<file path="config.mk">
export PLATFORM = ihp-sg13g2
export DESIGN_NAME = inst_mem_wait
export DESIGN_NICKNAME = d
export VERILOG_FILES = /design/src/rtl/inst_mem_wait.sv
export SDC_FILE = /design/constraint.sdc
export NUM_CORES = 1
export LEC_CHECK = 0
export ABC_AREA = 1
export BUFFER_PORTS_ARGS = -buffer_cell sg13g2_buf_2
export CAP_MARGIN = 20
export CORE_ASPECT_RATIO = 1.4
export CORE_MARGIN = 22
export CORE_UTILIZATION = 60
export CTS_BUF_LIST = sg13g2_buf_16
export CTS_CLUSTER_DIAMETER = 30
export DETAILED_ROUTE_END_ITERATION = 8
export PLACE_DENSITY = 0.83
export SYNTH_ARGS = -nofsm -noshare
export SYNTH_HDL_FRONTEND = slang
export SYNTH_SLANG_ARGS = --single-unit
export TNS_END_PERCENT = 10
</file>
<file path="constraint.sdc">
create_clock -name Clk -period 1.65 [get_ports Clk]
set_input_delay 0.165 -clock Clk [delete_from_list [all_inputs] [get_ports Clk]]
set_output_delay 0.165 -clock Clk [all_outputs]
set_load 0.02 [all_outputs]
</file>
<file path="src/rtl/inst_mem_wait.sv">
// Writable instruction memory with a req/ready fetch handshake and a programmable
// number of wait states; bad fetch addresses complete early with an AddrErr pulse.
//
// state  | meaning
// S_IDLE | no fetch outstanding, outputs hold the last result
// S_WAIT | fetch accepted, wait-state down-counter running, Busy=1
// S_DONE | Ready/AddrErr pulse cycle; a new Req here starts the next fetch
module inst_mem_wait #(
  parameter int          DEPTH_LOG2  = 5,
  parameter int          WAIT_STATES = 1,
  parameter logic [31:0] NOP_WORD    = 32'h0000_0000
) (
  input  logic                  Clk,
  input  logic                  Clrn,
  input  logic                  Req,
  input  logic [31:0]           Addr,
  output logic [31:0]           Inst,
  output logic                  Ready,
  output logic                  AddrErr,
  output logic                  Busy,
  input  logic                  Ld_we,
  input  logic [DEPTH_LOG2-1:0] Ld_addr,
  input  logic [31:0]           Ld_data
);

  localparam int         DEPTH   = 1 << DEPTH_LOG2;
  localparam logic [3:0] WS_LOAD = 4'(WAIT_STATES);

  typedef enum logic [1:0] {S_IDLE, S_WAIT, S_DONE} state_t;

  state_t                state_q, state_d;
  logic [3:0]            cnt_q, cnt_d;
  logic [DEPTH_LOG2-1:0] idx_q, idx_d;
  logic [31:0]           inst_q, inst_d;
  logic                  ready_q, ready_d;
  logic                  err_q, err_d;

  logic [31:0]           mem_q [DEPTH];
  logic [DEPTH_LOG2-1:0] req_idx;
  logic                  req_bad;
  logic [DEPTH_LOG2-1:0] rd_idx;
  logic [31:0]           rd_data;

  assign req_idx = Addr[DEPTH_LOG2+1:2];
  assign req_bad = (Addr[1:0] != 2'b00) || ((Addr >> (DEPTH_LOG2 + 2)) != 32'd0);

  // A fetch reads with the latched index from WAIT, or straight from Addr when
  // there are no wait states; a same-edge loader write to that word wins.
  assign rd_idx  = (state_q == S_WAIT) ? idx_q : req_idx;
  assign rd_data = (Ld_we && (Ld_addr == rd_idx)) ? Ld_data : mem_q[rd_idx];

  always_comb begin
    state_d = state_q;
    cnt_d   = cnt_q;
    idx_d   = idx_q;
    inst_d  = inst_q;
    ready_d = 1'b0;
    err_d   = 1'b0;
    case (state_q)
      S_IDLE, S_DONE: begin
        if (Req) begin
          idx_d = req_idx;
          cnt_d = WS_LOAD;
          if (req_bad) begin
            state_d = S_DONE;
            ready_d = 1'b1;
            err_d   = 1'b1;
            inst_d  = NOP_WORD;
          end else if (WAIT_STATES == 0) begin
            state_d = S_DONE;
            ready_d = 1'b1;
            inst_d  = rd_data;
          end else begin
            state_d = S_WAIT;
          end
        end else begin
          state_d = S_IDLE;
        end
      end
      S_WAIT: begin
        if (cnt_q == 4'd1) begin
          state_d = S_DONE;
          ready_d = 1'b1;
          inst_d  = rd_data;
          cnt_d   = 4'd0;
        end else begin
          cnt_d = cnt_q - 4'd1;
        end
      end
      default: state_d = S_IDLE;
    endcase
  end

  always_ff @(posedge Clk or negedge Clrn) begin
    if (!Clrn) begin
      state_q <= S_IDLE;
      cnt_q   <= 4'd0;
      idx_q   <= '0;
      inst_q  <= NOP_WORD;
      ready_q <= 1'b0;
      err_q   <= 1'b0;
    end else begin
      state_q <= state_d;
      cnt_q   <= cnt_d;
      idx_q   <= idx_d;
      inst_q  <= inst_d;
      ready_q <= ready_d;
      err_q   <= err_d;
    end
  end

  // Program storage is deliberately not reset; the loader fills it at run time.
  always_ff @(posedge Clk) begin
    if (Ld_we) mem_q[Ld_addr] <= Ld_data;
  end

  assign Inst    = inst_q;
  assign Ready   = ready_q;
  assign AddrErr = err_q;
  assign Busy    = (state_q == S_WAIT);

endmodule

</file>
<file path="ihp-sg13g2_excerpts/config.mk">
# Some lines of ihp-sg13g2/config.mk
# The design's config.mk overrides what is set with ?=.
export DONT_USE_CELLS += \
sg13g2_lgcp_1 \
sg13g2_sighold \
sg13g2_slgcp_1 \
sg13g2_dfrbp_2
export IO_PLACER_V ?= Metal2
export IO_PLACER_H ?= Metal3
export MIN_ROUTING_LAYER    ?= Metal2
export MAX_ROUTING_LAYER    ?= Metal5
</file>
<file path="ihp-sg13g2_excerpts/tech.lef">
# Some lines of ihp-sg13g2/lef/sg13g2_tech.lef
LAYER Metal2
  TYPE ROUTING ;
  DIRECTION VERTICAL ;
  PITCH 0.48 ;
  WIDTH 0.20 ;
END Metal2
LAYER Metal3
  TYPE ROUTING ;
  DIRECTION HORIZONTAL ;
  PITCH 0.42 ;
  WIDTH 0.20 ;
END Metal3
LAYER Metal4
  TYPE ROUTING ;
  DIRECTION VERTICAL ;
  PITCH 0.48 ;
  WIDTH 0.20 ;
END Metal4
LAYER Metal5
  TYPE ROUTING ;
  DIRECTION HORIZONTAL ;
  PITCH 0.42 ;
  WIDTH 0.20 ;
END Metal5
# Some lines of ihp-sg13g2/lef/sg13g2_stdcell.lef
SITE CoreSite
  CLASS CORE ;
  SIZE 0.48 BY 3.78 ;
END CoreSite
</file>
<file path="ihp-sg13g2_excerpts/setRC.tcl">
# Some lines of ihp-sg13g2/setRC.tcl
# Resistance in kohm and capacitance in pF, per um of wire. Final timing uses extracted values instead.
set_layer_rc -layer Metal2 -resistance 2.53519E-03 -capacitance 1.69121E-04
set_layer_rc -layer Metal3 -resistance 1.54329E-03 -capacitance 1.82832E-04
set_layer_rc -layer Metal4 -resistance 6.31424E-04 -capacitance 1.66454E-04
set_layer_rc -layer Metal5 -resistance 6.84051E-04 -capacitance 8.57431E-05
set_wire_rc -signal -resistance 2.07259E-03 -capacitance 1.73072E-04
set_wire_rc -clock -resistance 2.48603E-03 -capacitance 1.44812E-04
</file>
<file path="ihp-sg13g2_excerpts/cells.lib">
/* Excerpt of the cell library that the flow read, with its values unchanged. Cells: for some kinds
   of gate, the type with the most instances after synthesis of the first run. Some cells of the
   worst setup path after synthesis of the first run are included. Delay tables are given for some
   arcs of that path, cut to the rows and columns near its slews and loads. The other tables are
   samples, cut to their first index points. Everything else is left out. */
/* ihp-sg13g2/lib/sg13g2_stdcell_typ_1p20V_25C.lib */
library (sg13g2_stdcell_typ_1p20V_25C) {
  delay_model : table_lookup;
  capacitive_load_unit (1,pf);
  leakage_power_unit : "1pW";
  time_unit : "1ns";
  voltage_unit : "1V";
  nom_temperature : 25;
  nom_voltage : 1.2;
  operating_conditions (sg13g2_stdcell_typ_1p20V_25C) {
    process : 1;
    temperature : 25;
    voltage : 1.2;
  }
  lu_table_template (TIMING_DELAY_7x7ds1) {
    variable_1 : input_net_transition;
    variable_2 : total_output_net_capacitance;
  }
  power_lut_template (passive_POWER_7x1ds1) {
    variable_1 : input_transition_time;
  }
  cell (sg13g2_buf_2) {
    area : 9.072;
    cell_leakage_power : 181.545;
    pin (X) {
      direction : "output";
      function : "A";
    }
    pin (A) {
      direction : "input";
      capacitance : 0.00261926;
    }
  }
  cell (sg13g2_buf_8) {
    area : 23.5872;
    pin (X) {
      direction : "output";
      function : "A";
      timing () {
        related_pin : "A";
        timing_sense : positive_unate;
        timing_type : combinational;
        cell_rise (TIMING_DELAY_7x7ds1) {
          index_1 ("0.0186, 0.0966");
          index_2 ("0.001, 0.1872, 0.312");
          values ( \
            "0.0558704, 0.128711, 0.172578", \
            "0.0936785, 0.167695, 0.211413" \
          );
        }
      }
    }
    pin (A) {
      direction : "input";
      capacitance : 0.00856578;
    }
  }
  cell (sg13g2_dfrbpq_1) {
    area : 48.9888;
    cell_leakage_power : 510.516;
    pin (Q) {
      direction : "output";
      function : "IQ";
      timing () {
        related_pin : "CLK";
        timing_sense : non_unate;
        timing_type : rising_edge;
        cell_rise (TIMING_DELAY_7x7ds1) {
          index_1 ("0.0186, 0.0966, 0.174");
          index_2 ("0.001, 0.0234");
          values ( \
            "0.156312, 0.221556", \
            "0.193883, 0.259702", \
            "0.219552, 0.28525" \
          );
        }
      }
    }
    pin (CLK) {
      direction : "input";
      capacitance : 0.00276968;
      internal_power () {
        rise_power (passive_POWER_7x1ds1) {
          index_1 ("0.0186, 0.0966");
          values ( \
            "0.0110468, 0.0106605" \
          );
        }
      }
    }
    pin (D) {
      direction : "input";
      capacitance : 0.00141962;
    }
    pin (RESET_B) {
      direction : "input";
      capacitance : 0.00508666;
    }
    ff (IQ,IQN) {
      clear : "RESET_B'";
      clocked_on : "CLK";
      next_state : "D";
    }
  }
  cell (sg13g2_inv_1) {
    area : 5.4432;
    cell_leakage_power : 63.0032;
    pin (Y) {
      direction : "output";
      function : "!(A)";
    }
    pin (A) {
      direction : "input";
      capacitance : 0.00286745;
    }
  }
  cell (sg13g2_nand2_1) {
    area : 7.2576;
    cell_leakage_power : 81.2456;
    pin (Y) {
      direction : "output";
      function : "!(A*B)";
    }
    pin (A) {
      direction : "input";
      capacitance : 0.00288593;
    }
    pin (B) {
      direction : "input";
      capacitance : 0.00297812;
    }
  }
  cell (sg13g2_nand2_2) {
    area : 10.8864;
    pin (Y) {
      direction : "output";
      function : "!(A*B)";
      timing () {
        related_pin : "A";
        timing_sense : negative_unate;
        timing_type : combinational;
        cell_rise (TIMING_DELAY_7x7ds1) {
          index_1 ("0.0186, 0.0966");
          index_2 ("0.001, 0.0468");
          values ( \
            "0.0204448, 0.0866931", \
            "0.0389719, 0.129352" \
          );
        }
      }
    }
    pin (A) {
      direction : "input";
      capacitance : 0.00559162;
    }
    pin (B) {
      direction : "input";
      capacitance : 0.00571313;
    }
  }
  cell (sg13g2_nand3_1) {
    area : 9.072;
    pin (Y) {
      direction : "output";
      function : "!(A*B*C)";
      timing () {
        related_pin : "A";
        timing_sense : negative_unate;
        timing_type : combinational;
        cell_fall (TIMING_DELAY_7x7ds1) {
          index_1 ("0.0186, 0.0966");
          index_2 ("0.001, 0.0234, 0.039");
          values ( \
            "0.0439296, 0.180243, 0.273306", \
            "0.0694206, 0.217081, 0.310674" \
          );
        }
      }
      timing () {
        related_pin : "B";
        timing_sense : negative_unate;
        timing_type : combinational;
        cell_rise (TIMING_DELAY_7x7ds1) {
          index_1 ("0.0186, 0.0966");
          index_2 ("0.001, 0.0234, 0.039");
          values ( \
            "0.0295372, 0.0930953, 0.136422", \
            "0.057047, 0.136423, 0.18092" \
          );
        }
        cell_fall (TIMING_DELAY_7x7ds1) {
          index_1 ("0.0186, 0.0966");
          index_2 ("0.001, 0.0234");
          values ( \
            "0.0533148, 0.188643", \
            "0.0793009, 0.223065" \
          );
        }
      }
    }
    pin (A) {
      direction : "input";
      capacitance : 0.00287977;
    }
    pin (B) {
      direction : "input";
      capacitance : 0.00300949;
    }
    pin (C) {
      direction : "input";
      capacitance : 0.00297917;
    }
  }
  cell (sg13g2_o21ai_1) {
    area : 9.072;
    cell_leakage_power : 126.64;
    pin (Y) {
      direction : "output";
      function : "!((A1+A2)*B1)";
    }
    pin (A1) {
      direction : "input";
      capacitance : 0.00337155;
    }
    pin (A2) {
      direction : "input";
      capacitance : 0.0033406;
    }
    pin (B1) {
      direction : "input";
      capacitance : 0.00320963;
    }
  }
}
</file>
# ---- The excerpt's cells in the synthesized netlist of the first run
# lib_cell n total_area_um2
set synth_cells_by_type {}
lappend synth_cells_by_type {nand2_1 1475 10705.0}
lappend synth_cells_by_type {dfrbpq_1 1069 52369.0}
lappend synth_cells_by_type {nand3_1 1034 9380.4}
lappend synth_cells_by_type {o21ai_1 1030 9344.2}
lappend synth_cells_by_type {buf_2 235 2131.9}
lappend synth_cells_by_type {buf_8 137 3231.4}
lappend synth_cells_by_type {inv_1 83 451.8}
lappend synth_cells_by_type {nand2_2 46 500.8}
lappend synth_cells_by_type {{types not in the excerpt (21)} 1031 12214.5}
lappend synth_cells_by_type {{all cells} 6140 100329.1}

# ---- Cell delays on the worst setup path before layout of the first run
# OpenSTA, ideal clock, no wires.
dict set report synth_launch {
  path_kind {reg-to-reg}
  launch_clk_at_ns 0.0000
}
# lib_cell pins edges input_slew_ns fanout load_pF cell_delay_ns
set synth_arcs {}
lappend synth_arcs {dfrbpq_1 {CLK -> Q} {rise -> rise} 0.0000 1 0.0087 0.1698}
lappend synth_arcs {buf_8 {A -> X} {rise -> rise} 0.0467 5 0.0183 0.0763}
lappend synth_arcs {nand2_2 {B -> Y} {rise -> fall} 0.0240 1 0.0084 0.0515}
lappend synth_arcs {buf_8 {A -> X} {fall -> fall} 0.0388 9 0.0338 0.0843}
lappend synth_arcs {nand2_2 {A -> Y} {fall -> rise} 0.0288 1 0.0087 0.0346}
lappend synth_arcs {buf_8 {A -> X} {rise -> rise} 0.0295 3 0.0231 0.0698}
lappend synth_arcs {nand2_2 {A -> Y} {rise -> fall} 0.0255 1 0.0168 0.0649}
lappend synth_arcs {buf_16 {A -> X} {fall -> fall} 0.0632 6 0.0808 0.0987}
lappend synth_arcs {buf_16 {A -> X} {fall -> fall} 0.0323 10 0.0922 0.0859}
lappend synth_arcs {buf_16 {A -> X} {fall -> fall} 0.0334 10 0.0823 0.0847}
lappend synth_arcs {buf_16 {A -> X} {fall -> fall} 0.0316 10 0.0311 0.0747}
lappend synth_arcs {nand2_1 {A -> Y} {fall -> rise} 0.0222 1 0.0031 0.0298}
lappend synth_arcs {nand3_1 {C -> Y} {rise -> fall} 0.0279 1 0.0028 0.0714}
lappend synth_arcs {nand3_1 {A -> Y} {fall -> rise} 0.0500 1 0.0029 0.0413}
lappend synth_arcs {nand3_1 {A -> Y} {rise -> fall} 0.0352 1 0.0029 0.0611}
lappend synth_arcs {nand3_1 {B -> Y} {fall -> rise} 0.0527 1 0.0031 0.0482}
lappend synth_arcs {nand3_1 {B -> Y} {rise -> fall} 0.0398 1 0.0055 0.0880}
lappend synth_arcs {nand2_2 {A -> Y} {fall -> rise} 0.0715 1 0.0057 0.0415}
lappend synth_arcs {nand2_2 {A -> Y} {rise -> fall} 0.0323 1 0.0014 0.0324}
dict set report synth_path_end {
  arrival_time_ns 1.3087
  t_required_ns 1.5321
  path_slack_ns 0.2234
}

==> metrics, run 1 <==
Setup crit start kind flip-flop; sequential area share after synthesis 0.522; Synth area leaders dfrbpq_1, nand2_1, nand3_1; worst slack at placement -0.292 ns; Fillers 5,919; leakage 3700 nW; predominant post-synthesis flop cell dfrbpq_1; area fraction of the dominant cell type after synthesis 0.522; global route total overflow 0; Root Buffer buf_16; syn_area_per_cell 16.3 um^2; failing checks fanout limit, setup timing; number of antenna-violating nets in the routed design 0; pins over their fanout limit 1; Slew Limit Fails 0; Final Instance Area 126,000 um^2; setup tns final -3.67 ns; Yosys warning total 1; critical path required time 1.96 ns; unrepaired setup endpoints after global routing yes; core footprint 166,000 um^2; die width 390 um; Overall Global Routing Usage 0.162; initial drt markers 5,882; fraction of layout instances using a drive strength above 1 0.130; worst slew pin tran 0.387 ns; Well Taps 0; routed len/inst 34.4 um; Min-Delay Endpoint mem_q[30][27]; Layout Nets 8,106; PwrDens 686 nW/um^2; Metal3 wire length 109 mm; count leader, synth nand2_1; dominant cell type by area after synthesis dfrbpq_1; Max clock buf depth 4; final clock skew 0.0332 ns; dpl cells 7,746; worst-path fanout max 8; DRC viols 0; largest net degree at the start of global routing 17; Worst-path clk slew 0.03 ns; Layout Cells excl Fill 8,188; wirelength, routed 282 mm; IO Port Bufs 107; R2R setup slack -0.22 ns; maximum vdd drop 22,200 uV; Fmax 534 MHz; Mapped Area 100,000 um^2; Data arrival, critical path 2.19 ns; Setup Crit Path Kind flip-flop to flip-flop; Core Rows 127; Initial Util 0.606; Max-Cap Viols 0; synth unique cells 29; Worst slew margin 0.846; DRT Metal2 WL 128 mm; final critical-path required period 1.87 ns; r2r endpoint Inst[29]; synthesized flop and latch total 1,069; Post-Syn Instances 6,140; CTS tree built; vias in the first global route 50,100; via count 55,500; die area 206,000 um^2; area delta synth->final 25.5%; Clock Latency Late Sink 0.44 ns; TritonCTS Buffers 249; antenna cells 0; Vias per Instance 6.78; HP Class primary input to flip-flop; final worst setup slack -0.224 ns; drt first pass iters 7; Worst setup EP type flip-flop; setup violators final 32; antenna violations before repair 1; I/O Pins 108; post-route clock period utilization 1.14; first-pass GRT wire length 390 mm; status complete, but fails checks; final core occ 0.760; Sink Count 1,069; Metal4 Routed Length 43.1 mm; Final Hold Vio Count 0; FF-to-FF Start state_q[1]; Placer Congestion 0.546; worst hold path cell count 3; commonest cells in the netlist nand2_1, dfrbpq_1, nand3_1; min-delay src Ld_data[27]; r2r worst-path depth 17; CTS H-tree depth 5; hpwl dp 181 mm; DIE HEIGHT 528 um; Placed Area 111,000 um^2
==> through the flow <==
step / hold WS (ns) / power (mW)
6_report: 0.0767 / 86.4
5_1_grt: 0.0266 / 88.1
4_1_cts: 0.00255 / 85.3
3_5_place_dp: 0.278 / 50.0
3_3_place_gp: 0.274 / 49.5
2_1_floorplan: 0.262 / 47.9
==> kinds of logic after synthesis <==
kind of cell / share of synthesized area
other cells: 0.0000723
mux: 0.000543
simple gates: 0.277
flops: 0.522
compound gates: 0.102
xor+xnor: 0.000579
buf+inv: 0.0977
==> where the power goes <==
part	switching (mW)	internal (mW)	total, mW
Sequential	1.83	41.1	43.0
Clock	10.8	24.6	35.5
Combinational	4.50	3.49	8.00
==> area by class of cell <==
| type | instances | area (um^2) | area share |
|---|---|---|---|
| clock inverter | 132 | 1130 | 0.00898 |
| tie | 1024 | 7430 | 0.0590 |
| clock buffer | 274 | 12400 | 0.0987 |
| sequential | 1069 | 52400 | 0.416 |
| multi-input combinational | 4361 | 38300 | 0.304 |
| timing repair buffer | 1239 | 13700 | 0.109 |
| inverter | 89 | 581 | 0.00461 |
==> worst max-delay path by stage <==
stage,endpoint,from,slack (ns)
after global placement,Inst[8],state_q[0],-0.10
after CTS,Inst[27],state_q[1],-0.04
after floorplan,Inst[12],state_q[0],0.22
after detailed placement,Inst[29],state_q[1],-0.29
final,Inst[29],state_q[1],-0.22
after global routing,Inst[22],state_q[1],-0.28
==> flip-flops by register name (all words and copies together), names as in the netlist <==
| name | count |
|---|---|
| AddrErr | 1 |
| Ready | 1 |
| idx_q | 5 |
| cnt_q | 4 |
| state_q | 2 |
| mem_q | 1024 |
| Inst | 32 |
==> cell usage in the layout (no fill, tap or decap), drive strengths merged <==
cell,n
nor2b,2
nand4,1
mux2,3
nand3b,267
xnor2,4
nand2,1521
dlygate4sd3,16
buf,1497
inv,221
nand2b,391
nor4,6
a21o,1
nor2,9
nor3,13
tiehi,1024
nand3,1034
a21oi,78
o21ai,1030
dfrbpq,1069
and3,1
==> metal layers <==
metal   track usage  vias up  part of all wire
Metal1            -    24400                 -
Metal4       0.0322      188              0.15
Metal2        0.406    26000              0.45
Metal3        0.230     4856              0.39
Metal5     0.000673        -            0.0063
==> repair_timing <==
item                                    in CTS  in global routing
resized for setup                           38                 96
pin swaps                                   14                 45
hold endpoints to repair                    28                  1
hold buffers                                15                  1
setup buffers                                3                 19
endpoints found under the setup margin      32                 32
==> worst max-delay path, cell delays in order, from the launching register on <==
cell	delay [ns]
dfrbpq_2	0.19
inv_4	0.04
nand2_2	0.10
buf_8	0.11
nand2_2	0.05
buf_8	0.09
buf_8	0.08
buf_8	0.08
buf_2	0.13
nand3b_1	0.14
nand3_1	0.10
nand3_1	0.16
nand3_1	0.09
nand2_1	0.09
nand2_1	0.07
nand3_1	0.13
nand2_2	0.06
nand2_2	0.05
Note: power is estimated with default switching activity, not from simulation.
==> inputs of run 2 (changes only) <==
--- a/config.mk
+++ b/config.mk
@@ -11,10 +11,10 @@
 export CORE_ASPECT_RATIO = 1.4
 export CORE_MARGIN = 22
 export CORE_UTILIZATION = 60
-export CTS_BUF_LIST = sg13g2_buf_16
 export CTS_CLUSTER_DIAMETER = 30
 export DETAILED_ROUTE_END_ITERATION = 8
 export PLACE_DENSITY = 0.83
+export SKIP_CTS_REPAIR_TIMING = 1
 export SYNTH_ARGS = -nofsm -noshare
 export SYNTH_HDL_FRONTEND = slang
 export SYNTH_SLANG_ARGS = --single-unit
==> metrics, run 2 (same netlist as run 1, synthesis figures left out) <==
DIE HEIGHT 528 um; final critical-path required period 1.83 ns; CP max-delay cell dfrbpq_1; Clock Latency Late Sink 0.44 ns; Sink Count 1,069; Overall Global Routing Usage 0.162; FF-to-FF Start idx_q[2]; Fmax 547 MHz; Worst slew margin 0.846; Root Buffer buf_16; global route total overflow 0; crit-path cells nand3_1 -> nand2_2 -> buf_8 -> buf_16 -> buf_2 -> buf_8 -> nand2b_1 -> nand3_1 -> nand3_1 -> nand3_1 -> nand2_2 -> nand2_1 -> nand3_1 -> nand2_2 -> nand2_2; antenna violations before repair 1; area delta synth->final 25.7%; most common cell after layout, fill and taps aside nand2_1; critical path required time 1.95 ns; number of antenna-violating nets in the routed design 0; Final Hold Vio Count 0; r2r endpoint Inst[7]; unrepaired setup endpoints after global routing yes; die area 206,000 um^2; Metal3 wire length 108 mm; Fillers 5,936; first-pass GRT wire length 389 mm; pins over their fanout limit 1; Max clock buf depth 4; fraction of layout instances using a drive strength above 1 0.129; Crit path largest cell delay 0.20 ns; Slew Limit Fails 0; worst-path fanout max 8; R2R setup slack -0.18 ns; drt first pass iters 6; CTS H-tree depth 5; maximum vdd drop 25,500 uV; Worst path top cell family by delay simple AND/OR/NAND/NOR gates; vias in the first global route 50,000; IO Port Bufs 107; Vias per Instance 6.73; PwrDens 693 nW/um^2; Min-Delay Endpoint mem_q[2][7]; Initial Util 0.606; min-delay src Ld_data[7]; Max-Cap Viols 0; Top reg by flops mem_q; antenna cells 0; CTS tree built; Worst-path clk slew 0.02 ns; largest net degree at the start of global routing 17; crit path buf inv count 4; setup violators final 32; die width 390 um; leakage 3700 nW; Setup crit start kind flip-flop; hpwl dp 181 mm; Data arrival, critical path 2.13 ns; worst hold path cell count 3; initial drt markers 6,019; core footprint 166,000 um^2; Layout Nets 8,098; worst slew pin tran 0.386 ns; Metal4 Routed Length 40.0 mm; r2r worst-path depth 15; TritonCTS Buffers 249; WHS 0.0528 ns; total area of sequential cells 52,400 um^2; Final Power 87.4 mW; area taken by multi-input logic gates 38,300 um^2; status complete, but fails checks; I/O Pins 108; failing checks fanout limit, setup timing; Well Taps 0; final clock skew 0.0234 ns; DRT Metal2 WL 128 mm; post-route clock period utilization 1.11; wirelength, routed 277 mm; worst slack at placement -0.292 ns; Worst setup EP type flip-flop; DRC viols 0; via count 55,100; most frequent cells in the layout nand2_1, dfrbpq_1, nand3_1, o21ai_1, tiehi; Placer Congestion 0.546; HP Class primary input to flip-flop; Core Rows 127; CP most frequent cell nand3_1; Setup Crit Path Kind flip-flop to flip-flop; final worst setup slack -0.178 ns; max FFs per register 1,024; routed len/inst 33.9 um
run 2: cell count changes in the layout (fill, tap and decap cells not counted), sizes merged:
| cell | delta |
|---|---|
| buf | +27 |
| dlygate4sd3 | -3 |
| inv | -32 |
run 2: worst max path at each step:
stage	startpoint	endpoint	slack, ns	cells past startpoint
after CTS	state_q[0]	Inst[29]	-0.29	15
after global placement	state_q[0]	Inst[8]	-0.10	13
after floorplan	state_q[0]	Inst[12]	0.22	18
after detailed placement	state_q[1]	Inst[29]	-0.29	18
after global routing	state_q[1]	Inst[5]	-0.24	17
final	idx_q[2]	Inst[7]	-0.18	15
run 2: final cells by class:
type,count,share of cell area
multi-input cells,4361,0.303
tie cells,1024,0.0589
clock inverters,100,0.00620
flip-flops and latches,1069,0.415
inverters,89,0.00436
repair buffers,1231,0.107
clock buffers,306,0.105
run 2: where the power goes:
group | switching (mW) | total, mW | internal (mW)
Combinational | 4.45 | 7.92 | 3.47
Clock | 10.7 | 36.5 | 25.8
Sequential | 1.81 | 42.9 | 41.1
run 2: worst min-delay path, delay by kind of cell:
family                 cells  cell delay [ns]
AO/OA/AOI/OAI              1             0.10
buffers and inverters      2             0.18
run 2: per-layer routing:
| metal | share of wire | global-route usage |
|---|---|---|
| Metal5 | 0.0039 | 0.000131 |
| Metal4 | 0.14 | 0.0289 |
| Metal3 | 0.39 | 0.230 |
| Metal2 | 0.46 | 0.409 |
run 2: stage by stage:
stage / setup TNS, ns / cells / cell area [um^2] / util
after floorplan: 0 / 7163 / 108000 / -
after global placement: -1.55 / 7742 / 111000 / 0.671
after detailed placement: -4.10 / 7746 / 111000 / 0.671
after CTS: -6.27 / 8152 / 125000 / 0.755
after global routing: -5.01 / 8180 / 126000 / 0.761
final: -3.37 / 8180 / 126000 / 0.761
